===== src/rtl/beam_acq_seq_if.sv =====
// Control/status bundle between the acquisition sequencer and the beamformer front end.
interface beam_acq_seq_if #(
   parameter int ADDR_WIDTH = 12,
   parameter int LINE_WIDTH = 8,
   parameter int DEAD_WIDTH = 10
);
   logic                  start;
   logic                  abort;
   logic                  tx_trig;
   logic [LINE_WIDTH-1:0] cfg_num_lines;
   logic [ADDR_WIDTH-1:0] cfg_num_samples;
   logic [DEAD_WIDTH-1:0] cfg_dead;
   logic                  tx_req;
   logic                  rd_en;
   logic [ADDR_WIDTH-1:0] rd_addr;
   logic [LINE_WIDTH-1:0] line_idx;
   logic                  sum_valid;
   logic                  line_done;
   logic                  frame_done;
   logic                  busy;

   modport master (
      input  start, abort, tx_trig, cfg_num_lines, cfg_num_samples, cfg_dead,
      output tx_req, rd_en, rd_addr, line_idx, sum_valid, line_done, frame_done, busy
   );

   modport slave (
      output start, abort, tx_trig, cfg_num_lines, cfg_num_samples, cfg_dead,
      input  tx_req, rd_en, rd_addr, line_idx, sum_valid, line_done, frame_done, busy
   );
endinterface


===== src/rtl/beam_acq_seq.sv =====
// Per-frame receive acquisition sequencer: tx request, trigger wait, dead time,
// sample address streaming, and a rd_en delay line that marks valid summer output.
module beam_acq_seq #(
   parameter int ADDR_WIDTH = 12,
   parameter int LINE_WIDTH = 8,
   parameter int DEAD_WIDTH = 10,
   parameter int PIPE_LAT   = 2
) (
   input  logic           clk,
   input  logic           reset,
   beam_acq_seq_if.master bus
);
   localparam int DRW = $clog2(PIPE_LAT + 2);

   typedef enum logic [2:0] {S_IDLE, S_TXREQ, S_ARM, S_DEAD, S_ACQ, S_DRAIN} state_t;

   state_t                r_state;
   logic [LINE_WIDTH-1:0] r_lines;
   logic [ADDR_WIDTH-1:0] r_samples;
   logic [DEAD_WIDTH-1:0] r_dead;
   logic [DEAD_WIDTH-1:0] r_dead_cnt;
   logic [DRW-1:0]        r_drain;
   logic [LINE_WIDTH-1:0] r_line_idx;
   logic [ADDR_WIDTH-1:0] r_rd_addr;
   logic                  r_tx_req;
   logic                  r_rd_en;
   logic                  r_line_done;
   logic                  r_frame_done;
   logic                  r_busy;
   logic [PIPE_LAT:1]     r_vld_pipe;

   logic w_last_addr;
   logic w_last_line;

   assign w_last_addr = (r_rd_addr == r_samples - ADDR_WIDTH'(1));
   assign w_last_line = (r_line_idx == r_lines - LINE_WIDTH'(1));

   always_ff @(posedge clk) begin
      if (reset) begin
         r_state      <= S_IDLE;
         r_lines      <= '0;
         r_samples    <= '0;
         r_dead       <= '0;
         r_dead_cnt   <= '0;
         r_drain      <= '0;
         r_line_idx   <= '0;
         r_rd_addr    <= '0;
         r_tx_req     <= 1'b0;
         r_rd_en      <= 1'b0;
         r_line_done  <= 1'b0;
         r_frame_done <= 1'b0;
         r_busy       <= 1'b0;
      end else begin
         r_tx_req     <= 1'b0;
         r_line_done  <= 1'b0;
         r_frame_done <= 1'b0;
         if (bus.abort) begin
            r_state    <= S_IDLE;
            r_rd_en    <= 1'b0;
            r_busy     <= 1'b0;
            r_line_idx <= '0;
            r_rd_addr  <= '0;
         end else begin
            case (r_state)
               S_IDLE: begin
                  if (bus.start) begin
                     r_lines    <= bus.cfg_num_lines;
                     r_samples  <= bus.cfg_num_samples;
                     r_dead     <= bus.cfg_dead;
                     r_line_idx <= '0;
                     // An empty frame completes immediately without touching the front end
                     if (bus.cfg_num_lines == '0 || bus.cfg_num_samples == '0) begin
                        r_frame_done <= 1'b1;
                     end else begin
                        r_state  <= S_TXREQ;
                        r_tx_req <= 1'b1;
                        r_busy   <= 1'b1;
                     end
                  end
               end
               S_TXREQ: r_state <= S_ARM;
               S_ARM: begin
                  if (bus.tx_trig) begin
                     if (r_dead == '0) begin
                        r_state   <= S_ACQ;
                        r_rd_en   <= 1'b1;
                        r_rd_addr <= '0;
                     end else begin
                        r_dead_cnt <= r_dead;
                        r_state    <= S_DEAD;
                     end
                  end
               end
               S_DEAD: begin
                  if (r_dead_cnt == DEAD_WIDTH'(1)) begin
                     r_state   <= S_ACQ;
                     r_rd_en   <= 1'b1;
                     r_rd_addr <= '0;
                  end else begin
                     r_dead_cnt <= r_dead_cnt - DEAD_WIDTH'(1);
                  end
               end
               S_ACQ: begin
                  if (w_last_addr) begin
                     r_state   <= S_DRAIN;
                     r_rd_en   <= 1'b0;
                     r_rd_addr <= '0;
                     r_drain   <= DRW'(PIPE_LAT);
                     if (PIPE_LAT == 1) begin
                        r_line_done  <= 1'b1;
                        r_frame_done <= w_last_line;
                     end
                  end else begin
                     r_rd_addr <= r_rd_addr + ADDR_WIDTH'(1);
                  end
               end
               S_DRAIN: begin
                  // done pulses are staged one cycle early so they land on the last drain cycle
                  if (r_drain == DRW'(1)) begin
                     if (w_last_line) begin
                        r_state <= S_IDLE;
                        r_busy  <= 1'b0;
                     end else begin
                        r_line_idx <= r_line_idx + LINE_WIDTH'(1);
                        r_state    <= S_TXREQ;
                        r_tx_req   <= 1'b1;
                     end
                  end else begin
                     r_drain <= r_drain - DRW'(1);
                     if (r_drain == DRW'(2)) begin
                        r_line_done  <= 1'b1;
                        r_frame_done <= w_last_line;
                     end
                  end
               end
               default: r_state <= S_IDLE;
            endcase
         end
      end
   end

   // rd_en delay line matching buffer read + summer latency
   always_ff @(posedge clk) begin
      if (reset || bus.abort) begin
         r_vld_pipe <= '0;
      end else begin
         r_vld_pipe[1] <= r_rd_en;
         for (int k = 2; k <= PIPE_LAT; k++) r_vld_pipe[k] <= r_vld_pipe[k-1];
      end
   end

   assign bus.tx_req     = r_tx_req;
   assign bus.rd_en      = r_rd_en;
   assign bus.rd_addr    = r_rd_addr;
   assign bus.line_idx   = r_line_idx;
   assign bus.sum_valid  = r_vld_pipe[PIPE_LAT];
   assign bus.line_done  = r_line_done;
   assign bus.frame_done = r_frame_done;
   assign bus.busy       = r_busy;
endmodule


===== src/flat_wrapper.sv =====
// flat-port wrapper written by rule: the top's interface ports become plain ports
module beam_acq_seq_flat 
#(
   parameter int ADDR_WIDTH = 12,
   parameter int LINE_WIDTH = 8,
   parameter int DEAD_WIDTH = 10,
   parameter int PIPE_LAT   = 2
)
  (clk, reset, bus_start, bus_abort, bus_tx_trig, bus_cfg_num_lines, bus_cfg_num_samples, bus_cfg_dead, bus_tx_req, bus_rd_en, bus_rd_addr, bus_line_idx, bus_sum_valid, bus_line_done, bus_frame_done, bus_busy);
  beam_acq_seq_if #(.ADDR_WIDTH(ADDR_WIDTH), .LINE_WIDTH(LINE_WIDTH), .DEAD_WIDTH(DEAD_WIDTH)) bus_i ();
  input  logic clk;
  input  logic reset;
  input wire logic [$bits(bus_i.start)-1:0] bus_start;
  input wire logic [$bits(bus_i.abort)-1:0] bus_abort;
  input wire logic [$bits(bus_i.tx_trig)-1:0] bus_tx_trig;
  input wire logic [$bits(bus_i.cfg_num_lines)-1:0] bus_cfg_num_lines;
  input wire logic [$bits(bus_i.cfg_num_samples)-1:0] bus_cfg_num_samples;
  input wire logic [$bits(bus_i.cfg_dead)-1:0] bus_cfg_dead;
  output wire logic [$bits(bus_i.tx_req)-1:0] bus_tx_req;
  output wire logic [$bits(bus_i.rd_en)-1:0] bus_rd_en;
  output wire logic [$bits(bus_i.rd_addr)-1:0] bus_rd_addr;
  output wire logic [$bits(bus_i.line_idx)-1:0] bus_line_idx;
  output wire logic [$bits(bus_i.sum_valid)-1:0] bus_sum_valid;
  output wire logic [$bits(bus_i.line_done)-1:0] bus_line_done;
  output wire logic [$bits(bus_i.frame_done)-1:0] bus_frame_done;
  output wire logic [$bits(bus_i.busy)-1:0] bus_busy;
  assign bus_i.start = bus_start;
  assign bus_i.abort = bus_abort;
  assign bus_i.tx_trig = bus_tx_trig;
  assign bus_i.cfg_num_lines = bus_cfg_num_lines;
  assign bus_i.cfg_num_samples = bus_cfg_num_samples;
  assign bus_i.cfg_dead = bus_cfg_dead;
  assign bus_tx_req = bus_i.tx_req;
  assign bus_rd_en = bus_i.rd_en;
  assign bus_rd_addr = bus_i.rd_addr;
  assign bus_line_idx = bus_i.line_idx;
  assign bus_sum_valid = bus_i.sum_valid;
  assign bus_line_done = bus_i.line_done;
  assign bus_frame_done = bus_i.frame_done;
  assign bus_busy = bus_i.busy;
  beam_acq_seq #(.ADDR_WIDTH(ADDR_WIDTH), .LINE_WIDTH(LINE_WIDTH), .DEAD_WIDTH(DEAD_WIDTH), .PIPE_LAT(PIPE_LAT)) u_core (.clk(clk), .reset(reset), .bus(bus_i));
endmodule

===== config.mk =====
export PLATFORM = asap7
export DESIGN_NAME = beam_acq_seq_flat
export DESIGN_NICKNAME = d
export VERILOG_FILES = /design/src/rtl/beam_acq_seq_if.sv /design/src/rtl/beam_acq_seq.sv /design/src/flat_wrapper.sv
export SDC_FILE = /design/constraint.sdc
export NUM_CORES = 1
export LEC_CHECK = 0
export BUFFER_PORTS_ARGS = -buffer_cell BUFx2_ASAP7_75t_R
export CAP_MARGIN = 20
export CELL_PAD_IN_SITES_DETAIL_PLACEMENT = 1
export CELL_PAD_IN_SITES_GLOBAL_PLACEMENT = 1
export CORE_AREA = 0.8 0.8 13.4 13.6
export CORNER = TC
export DETAILED_ROUTE_END_ITERATION = 10
export DIE_AREA = 0 0 14.2 14.4
export HOLD_SLACK_MARGIN = 8.0
export PLACE_DENSITY_LB_ADDON = 0.08
export SLEW_MARGIN = 20
export SYNTH_ARGS = -nofsm -noshare
export SYNTH_HDL_FRONTEND = slang
export SYNTH_SLANG_ARGS = --single-unit

===== constraint.sdc =====
# times in ps, capacitances in fF
create_clock -name clk -period 360 [get_ports clk]
set_input_delay 18 -clock clk [delete_from_list [all_inputs] [get_ports clk]]
set_output_delay 18 -clock clk [all_outputs]
set_load 1 [all_outputs]

===== asap7_excerpts/config.mk =====
# From asap7/config.mk (excerpt)
# A value set with ?= is a default, which the design's own settings replace.
export DONT_USE_CELLS          = *x1p*_ASAP7* *xp*_ASAP7*
export DONT_USE_CELLS          += SDF* ICG*
export PLACE_DENSITY ?= 0.60
export MIN_ROUTING_LAYER       ?= M2
export MIN_CLK_ROUTING_LAYER   ?= M4
export MAX_ROUTING_LAYER       ?= M7

===== asap7_excerpts/tech.lef =====
# From asap7/lef/asap7_tech_1x_201209.lef (excerpt)
LAYER M1
  TYPE ROUTING ;
  DIRECTION VERTICAL ;
  PITCH 0.036 ;
  WIDTH 0.018 ;
END M1
LAYER M2
  TYPE ROUTING ;
  DIRECTION HORIZONTAL ;
  WIDTH 0.018 ;
  PITCH 0.045 0.036 ;
END M2
LAYER M3
  TYPE ROUTING ;
  DIRECTION VERTICAL ;
  PITCH 0.036 ;
  WIDTH 0.018 ;
END M3
LAYER M4
  TYPE ROUTING ;
  DIRECTION HORIZONTAL ;
  PITCH 0.048 ;
  WIDTH 0.024 ;
END M4
LAYER M5
  TYPE ROUTING ;
  DIRECTION VERTICAL ;
  PITCH 0.048 ;
  WIDTH 0.024 ;
END M5
LAYER M6
  TYPE ROUTING ;
  DIRECTION HORIZONTAL ;
  PITCH 0.064 ;
  WIDTH 0.032 ;
END M6
LAYER M7
  TYPE ROUTING ;
  DIRECTION VERTICAL ;
  PITCH 0.064 ;
  WIDTH 0.032 ;
  TYPE ROUTING ;
  DIRECTION VERTICAL ;
END M7
# From asap7/lef/asap7sc7p5t_28_R_1x_220121a.lef (excerpt)
SITE asap7sc7p5t
  CLASS CORE ;
  SIZE 0.054 BY 0.270 ;
END asap7sc7p5t

===== asap7_excerpts/setRC.tcl =====
# From asap7/setRC.tcl (excerpt)
# kohm/um and fF/um, for estimates until the routed wires are extracted.
set_layer_rc -layer M2 -resistance 4.62311E-02 -capacitance 1.84542E-01
set_layer_rc -layer M3 -resistance 3.63251E-02 -capacitance 1.53955E-01
set_layer_rc -layer M4 -resistance 2.03083E-02 -capacitance 1.89434E-01
set_layer_rc -layer M5 -resistance 1.93005E-02 -capacitance 1.71593E-01
set_layer_rc -layer M6 -resistance 1.18619E-02 -capacitance 1.76146E-01
set_layer_rc -layer M7 -resistance 1.25311E-02 -capacitance 1.47030E-01
set_wire_rc -signal -resistance 3.23151E-02 -capacitance 1.73323E-01
set_wire_rc -clock -resistance 5.13971E-02 -capacitance 1.44549E-01

===== asap7_excerpts/cells.lib =====
/* An excerpt, not the whole library; the values are those that the flow read. Cells: for some kinds
   of gate, the type with the most total area after synthesis. It also covers part of the worst
   setup path after layout. Delay tables are given for some arcs of that path. Where several tables
   fit an arc's edges, the slowest sets its delay; tables that set no delay on this path are left
   out. Units and nominal conditions, the same in each file, are given once. Other cells, attributes
   and tables are omitted. */
/* asap7/lib/NLDM/asap7sc7p5t_AO_RVT_TT_nldm_211120.lib.gz */
library (asap7sc7p5t_AO_RVT_TT_nldm_211120) {
  delay_model : table_lookup;
  capacitive_load_unit (1,ff);
  leakage_power_unit : "1pW";
  time_unit : "1ps";
  voltage_unit : "1V";
  input_threshold_pct_fall : 50;
  input_threshold_pct_rise : 50;
  nom_temperature : 25;
  nom_voltage : 0.7;
  output_threshold_pct_fall : 50;
  output_threshold_pct_rise : 50;
  slew_lower_threshold_pct_fall : 10;
  slew_lower_threshold_pct_rise : 10;
  slew_upper_threshold_pct_fall : 90;
  slew_upper_threshold_pct_rise : 90;
  operating_conditions (PVT_0P7V_25C) {
    process : 1;
    temperature : 25;
    voltage : 0.7;
  }
  lu_table_template (delay_template_7x7_x1) {
    variable_1 : input_net_transition;
    variable_2 : total_output_net_capacitance;
  }
  cell (AOI211x1_ASAP7_75t_R) {
    area : 0.17496;
    pin (Y) {
      direction : output;
      function : "(!A1 * !B * !C) + (!A2 * !B * !C)";
      timing () {
        related_pin : "B";
        timing_sense : negative_unate;
        timing_type : combinational;
        when : "(!A1 * A2 * !C)";
        cell_rise (delay_template_7x7_x1) {
          index_1 ("5, 10, 20, 40, 80, 160, 320");
          index_2 ("0.72, 1.44, 2.88, 5.76, 11.52, 23.04, 46.08");
          values ( \
            "12.9564, 17.1978, 25.5818, 42.2558, 75.5367, 142.042, 275.055", \
            "14.2052, 18.4741, 26.8964, 43.6016, 76.8859, 143.404, 276.43", \
            "16.6929, 21.0094, 29.4314, 46.1178, 79.5266, 145.912, 278.906", \
            "20.1938, 25.3675, 34.4912, 51.2719, 84.687, 151.073, 284.113", \
            "25.2156, 31.6487, 42.6199, 61.351, 94.9702, 160.942, 294.46", \
            "31.5902, 40.0494, 54.1154, 77.2343, 114.653, 182.498, 314.935", \
            "39.9903, 51.1003, 69.4549, 99.2544, 145.014, 222.371, 355.777" \
          );
        }
      }
    }
    pin (A1) {
      direction : input;
      capacitance : 0.821352;
    }
    pin (A2) {
      direction : input;
      capacitance : 0.905058;
    }
    pin (B) {
      direction : input;
      capacitance : 0.880672;
    }
    pin (C) {
      direction : input;
      capacitance : 0.96419;
    }
  }
}
/* asap7/lib/NLDM/asap7sc7p5t_OA_RVT_TT_nldm_211120.lib.gz */
library (asap7sc7p5t_OA_RVT_TT_nldm_211120) {
  cell (OA211x2_ASAP7_75t_R) {
    area : 0.11664;
    leakage_power () {
      value : 158.446;
    }
    pin (Y) {
      direction : output;
      function : "(A1 * B * C) + (A2 * B * C)";
    }
    pin (A1) {
      direction : input;
      capacitance : 0.488092;
    }
    pin (A2) {
      direction : input;
      capacitance : 0.516908;
    }
    pin (B) {
      direction : input;
      capacitance : 0.393812;
    }
    pin (C) {
      direction : input;
      capacitance : 0.404454;
    }
  }
}
/* asap7/lib/NLDM/asap7sc7p5t_SEQ_RVT_TT_nldm_220123.lib */
library (asap7sc7p5t_SEQ_RVT_TT_nldm_220123) {
  lu_table_template (delay_template_7x7) {
    variable_1 : input_net_transition;
    variable_2 : total_output_net_capacitance;
  }
  cell (DFFHQNx1_ASAP7_75t_R) {
    area : 0.2916;
    leakage_power () {
      value : 229.737;
    }
    pin (QN) {
      direction : output;
      function : "IQN";
      timing () {
        related_pin : "CLK";
        timing_sense : non_unate;
        timing_type : rising_edge;
        cell_rise (delay_template_7x7) {
          index_1 ("5, 10, 20, 40, 80, 160, 320");
          index_2 ("0.72, 1.44, 2.88, 5.76, 11.52, 23.04, 46.08");
          values ( \
            "46.8856, 51.7585, 59.6949, 73.0025, 96.6372, 142.289, 233.065", \
            "48.6113, 53.4897, 61.4278, 74.7336, 98.3684, 144.016, 234.801", \
            "51.8696, 56.7494, 64.6866, 77.9935, 101.628, 147.28, 238.056", \
            "57.2704, 62.1524, 70.0953, 83.3979, 107.046, 152.682, 243.462", \
            "64.7174, 69.5804, 77.5282, 90.8352, 114.478, 160.117, 250.894", \
            "74.8327, 79.7006, 87.6505, 100.964, 124.6, 170.263, 261.046", \
            "88.0252, 92.9301, 100.866, 114.184, 137.832, 183.475, 274.383" \
          );
        }
      }
    }
    pin (CLK) {
      direction : input;
      capacitance : 0.474736;
    }
    pin (D) {
      direction : input;
      capacitance : 0.558822;
    }
    ff (IQN,IQNN) {
      clocked_on : "CLK";
      next_state : "!D";
    }
  }
}
/* asap7/lib/NLDM/asap7sc7p5t_SIMPLE_RVT_TT_nldm_211120.lib.gz */
library (asap7sc7p5t_SIMPLE_RVT_TT_nldm_211120) {
  cell (AND3x1_ASAP7_75t_R) {
    area : 0.08748;
    leakage_power () {
      value : 100.76;
    }
    pin (Y) {
      direction : output;
      function : "(A * B * C)";
    }
    pin (A) {
      direction : input;
      capacitance : 0.589755;
    }
    pin (B) {
      direction : input;
      capacitance : 0.553015;
    }
    pin (C) {
      direction : input;
      capacitance : 0.55229;
    }
  }
  cell (NAND2x1_ASAP7_75t_R) {
    area : 0.08748;
    leakage_power () {
      value : 91.2355;
    }
    pin (Y) {
      direction : output;
      function : "(!A) + (!B)";
    }
    pin (A) {
      direction : input;
      capacitance : 0.990183;
    }
    pin (B) {
      direction : input;
      capacitance : 0.990331;
    }
  }
}

# Word level (Yosys, flattened, before mapping)
# Cells that the tools add are included.
# W data, S select, Z words.
# op_classes
n_eq_ne	22
n_mux	46
n_reduce_logical	20
add_sub_neg	6
bitwise	2
# op_table
op	count
$mux W12	4
$pmux W12 S3	1
$mux W10	3
$mux W8	3
$mux W3	7
$pmux W10 S2	1
$mux W1	18
$pmux W3 S6	1
$pmux W8 S2	1
$reduce_and A5 Y1	3
$ne A2 B2 Y1 const B	7
$add A12 B1 Y12 const B	1
$eq A12 B12 Y1	1
$logic_not A12 Y1	1
$reduce_and A4 Y1	3
$sub A12 B1 Y12 const B	1
$eq A10 B1 Y1 const B	1
$logic_not A10 Y1	1
$ne A2 B1 Y1 const B	5
$sub A10 B1 Y10 const B	1
$add A8 B1 Y8 const B	1
$eq A8 B8 Y1	1
$logic_not A8 Y1	1
$sub A8 B1 Y8 const B	1
other kinds (19)	28
# word_totals
in_bits	35
output_inout_bits	26
wordCells	110
ff_bits	72

# Logic depth before layout (Yosys ltp)
# depth
word_depth	5
mapped_depth	10
mapped_depth_nobuf	7

# Least setup slack after synthesis
# Ideal clock, no wire load.
# synth_timing
path_type	register to register
from	register u_core.r_samples[2]
to	register u_core.r_rd_addr[2], in the netlist u_core.bus.rd_addr[2]
setup_ps	20.3
synth_period_minus_slack_ps	327.0
t_required_ps	339.7
path_slack_ps	33.0
n_path_buf	1
arrival_ps	306.7
stages_incl_launch_ff	9
cell_sequence	DFFHQNx1 -> AND5x2 -> AND3x2 -> AOI211x1 -> OA211x2 -> AO31x2 -> AOI21x1 -> BUFx3 -> AND3x1
# synth_between
elab_chain_len	4
# synth_rtl
item	line_no	text
start, declared	beam_acq_seq.sv:19	logic [ADDR_WIDTH-1:0] r_samples;
start signal, assigned	beam_acq_seq.sv:68	r_samples <= bus.cfg_num_samples;
$sub A12 B1 Y12	beam_acq_seq.sv:35	assign w_last_addr = (r_rd_addr == r_samples - ADDR_WIDTH'(1));
$eq A12 B12 Y1	beam_acq_seq.sv:35	
$mux W12	beam_acq_seq.sv:104	if (w_last_addr) begin
$pmux W12 S3	beam_acq_seq.sv:64	case (r_state)
end signal, assigned	beam_acq_seq.sv:114	r_rd_addr <= r_rd_addr + ADDR_WIDTH'(1);
end, declared	beam_acq_seq.sv:24	logic [ADDR_WIDTH-1:0] r_rd_addr;
# No other way between the ends.
# A chain may end at the register's enable or synchronous reset.

# Final worst setup path
# layout_timing
from	register u_core.r_samples[0]
to	register u_core.r_rd_addr[8], in the netlist u_core.bus.rd_addr[8]
# The elaborated chain is that of the path after synthesis.

# The excerpt's cells in the synthesized netlist
# synth_cells_by_type
lib_cell	count	area_um2
DFFHQNx1	72	20.995
OA211x2	40	4.666
NAND2x1	51	4.461
AND3x1	32	2.799
AOI211x1	5	0.875
other types (35)	282	27.804
all cells	482	61.600

# Worst setup path after layout, arc by arc
# With extracted wires. A load is pins plus wire; the timer also models wire resistance, so a delay can differ from the table's value at that load.
# layout_path_start
path_type	register to register
launch_clk_at_ps	63.4
# layout_path_arcs
lib_cell	pins	edges	wire_delay_in_ps	in_slew_ps	load_fF	cell_delay_ps
DFFHQNx1	CLK to QN	rise to rise	0.0	23.7	5.34	76.7
AND5x2	A to Y	rise to rise	0.8	59.4	3.65	48.1
AND3x2	B to Y	rise to rise	0.5	26.7	2.50	35.9
XNOR2x2	A to Y	rise to fall	0.2	19.6	1.06	37.4
AOI211x1	B to Y	fall to rise	0.1	10.5	2.40	24.1
AO31x2	A3 to Y	rise to rise	0.2	40.1	1.82	27.8
AOI21x1	A1 to Y	rise to fall	0.1	15.0	8.97	33.9
OA211x2	C to Y	fall to fall	1.5	64.0	0.60	55.9
# layout_path_end
arrival_ps	406.8
t_required_ps	419.7
path_slack_ps	12.9

==> metrics.csv <==
metric,value,unit
arrival,407,ps
synth_top_area_cell,DFFHQNx1,
hold_viol,0,
synth_area,61.6,sq um
start_kind,flip-flop,
cp_top_family,compound AO/OA/AOI/OAI gates,
synth_nets,517,
busiest_layer,M2,
slowest_delay,77,ps
grt_pass1_vias,4700,
synth_warnings,1,
dr_wl_m3,657,um
numClockSinks,72,
cpMaxStageDelayCell,DFFHQNx1,
die-area,204,sq um
reg2reg_depth,7,
chipWidth,14.2,um
reg2reg_slack,13,ps
place_hpwl,993,um
worstSetupPathType,flip-flop to flip-flop,
hold_class,input port to flip-flop,
clk_path_buf_depth,2,
worstSetupStartpoint,u_core.r_samples[0]$_SDFFE_PP0P_,
drt_iter0_markers,92,
drv_cap,0,
clk_latency,64,ps
syn_inst,482,
tightestPinTransition,130,ps
cp-end-kind,flip-flop,
layout-drive-gt1-share,46.7,%
wirelength_m2,607,um
post_dp_cell_area,67.8,sq um
r2r-end,u_core.bus.rd_addr[8]$_SDFFE_PP0P_,
cp-endpoint,u_core.bus.rd_addr[8]$_SDFFE_PP0P_,
avgSynthCellArea,0.128,sq um
fin_cells,706,
io_buffers,60,
numCtsBuffers,9,
cts_tree,done,
first_pass_iters,4,
synth.distinct_cells,40,
rsz0062_at_grt,false,
io_pins,61,
maxSlewHeadroom,59.3,%
h-tree-depth,3,
viasPerCell,6.69,
antenna_left,0,
cts_root_buf,BUFx4,
dr_wl_m4,73,um
ys_seq_elements,72,
grt_util_m4,2.27,%
reg2reg_from,u_core.r_samples[0]$_SDFFE_PP0P_,
die_y,14.4,um
finalWeightedCongestion,0.553,
tns,0,ps
crit_required,420,ps
cellLeakagePower,68.6,nW
min_period,347,ps
path_buf_inv,0,
path_depth,7,
fp-row-count,47,
max_freq,2.88,GHz
wire_per_inst,1.96,um
grt-ovfl-total,0,
post-cts-setup-buffers,0,
irDropWorstVdd,1.88,mV
gr-usage-all-layers,8.52,%
area_delta_synth_final,20.8,%
synthTopCellsByArea,"DFFHQNx1 34%, OA211x2 7.6%, NAND2x1 7.2%",
grt_max_degree,61,
start_util,38.6,%
final_cell_area,74.4,sq um
slew_violations,0,
crit_chain,AND5x2 -> AND3x2 -> XNOR2x2 -> AOI211x1 -> AO31x2 -> AOI21x1 -> OA211x2,
grt_pass1_wl,2.21,mm
drc,0,
worst_clock_skew,3.89,ps
nets,643,
setup_viol,0,
insertedDiodeCount,0,
yosysSeqAreaShare,34.1,%
grt_util_m2,20.0,%
vias,4721,
critPathMaxFanout,12,
grt_util_m3,16.4,%
fin_crit_sh,96.4,%
outcome,"complete, no violations",
synth_top_area_share,34.1,%
core,160,sq um
cts.clk_slew.worst_paths,24,ps
routed_wl,1.38,mm
place_inst,625,
power_density,7210,nW/um^2
final cells by class:
cell class / instances / area (sq um)
Clock buffer: 14 / 1.68
Timing Repair Buffer: 141 / 10.6
Sequential cell: 72 / 21.0
Tap cell: 94 / 2.74
Fill cell: 1111 / 85.3
Clock inverter: 1 / 0.0729
Multi-Input combinational cell: 332 / 36.0
Inverter: 52 / 2.29
metal layers:
metal,part of all wire (%),vias up
M4,5.3,53
M1,-,1934
M2,44,2556
M7,0,-
M5,3.2,0
M3,48,178
M6,0,0
state kept, by name, indices dropped and copies added (netlist names):
name / flops
u_core.bus.line_done: 1
u_core.r_drain: 2
u_core.r_state: 3
u_core.bus.rd_addr: 12
u_core.r_lines: 8
u_core.r_dead: 10
u_core.bus.tx_req: 1
u_core.bus.frame_done: 1
u_core.r_vld_pipe: 2
u_core.bus.busy: 1
u_core.bus.rd_en: 1
u_core.bus.line_idx: 8
u_core.r_dead_cnt: 10
u_core.r_samples: 12
metrics by stage:
stage	worst slack, ps	power [mW]	utilization (%)	hold WS [ps]
2_1_floorplan	33.0	0.350	-	35.1
3_3_place_gp	18.1	0.363	42.5	45.1
3_5_place_dp	13.0	0.364	42.5	45.5
4_1_cts	7.39	0.539	46.6	13.6
5_1_grt	4.14	0.554	46.6	12.8
6_report	12.9	0.536	46.6	15.8
how the worst min path moves through the flow:
stage / cells past startpoint / start / end
after global routing: 4 / bus_cfg_dead[6] / u_core.r_dead[6]$_SDFFE_PP0P_
after floorplan: 2 / bus_abort / u_core.r_vld_pipe[1]$_SDFF_PP0_
after detailed placement: 2 / reset / u_core.r_dead_cnt[8]$_SDFFE_PP0P_
after CTS: 5 / bus_start / u_core.bus.frame_done$_SDFF_PP0_
final: 4 / bus_abort / u_core.r_state[2]$_SDFFE_PP0P_
after global placement: 2 / reset / u_core.r_dead_cnt[8]$_SDFFE_PP0P_
where the power goes:
group	internal [mW]	switching, mW
Combinational	0.0596	0.0488
Sequential	0.247	0.0104
Clock	0.0843	0.0862
cell usage in the layout (no fill, tap or decap), types with 15 or more instances in the layout:
cell,count
OAI21x1,15
NAND2x1,51
INVx1,51
XNOR2x2,15
BUFx2,126
DFFHQNx1,71
OR3x1,19
OA211x2,40
OA21x2,21
AND2x2,23
AND3x1,32
synth_stat cells (all sizes together):
library cell,count
DFFHQN,72
INV,52
NAND2,51
OA211,40
AND3,33
BUF,26
AND2,24
OA21,21
OR3,19
XNOR2,16
OAI21,15
AO21,14
NOR2,14
XOR2,14
AND4,10
OR4,10
AO32,7
AOI21,7
OR2,6
OR5,6
AOI211,5
NAND3,4
NOR3,4
AO221,3
OAI22,3
AND5,2
AO22,1
AO31,1
MAJ,1
OA22,1
tightest hold or removal path, delay by kind of cell:
kind / cells / cell delay, ps
simple gates: 1 / 30
compound gates: 1 / 11
buf+inv: 2 / 35
cell families (layout without fill, tap and decap cells):
group	Yosys count	after routing	synth area share, %
AOI/OAI and AO/OA	118	118	22.2
xor gates and xnor gates	30	30	7.83
DFF	72	72	34.1
and+or+nand+nor	183	183	28.3
buffers and inverters	78	208	7.41
adders and majority gates	1	1	0.213
repair_timing:
item                                   CTS  global route
setup endpoints to repair                0             1
hold buffers                            66             0
endpoints found under the hold margin   39             0
resized for setup                        0             1
Note: power is estimated with default switching activity, not from simulation.
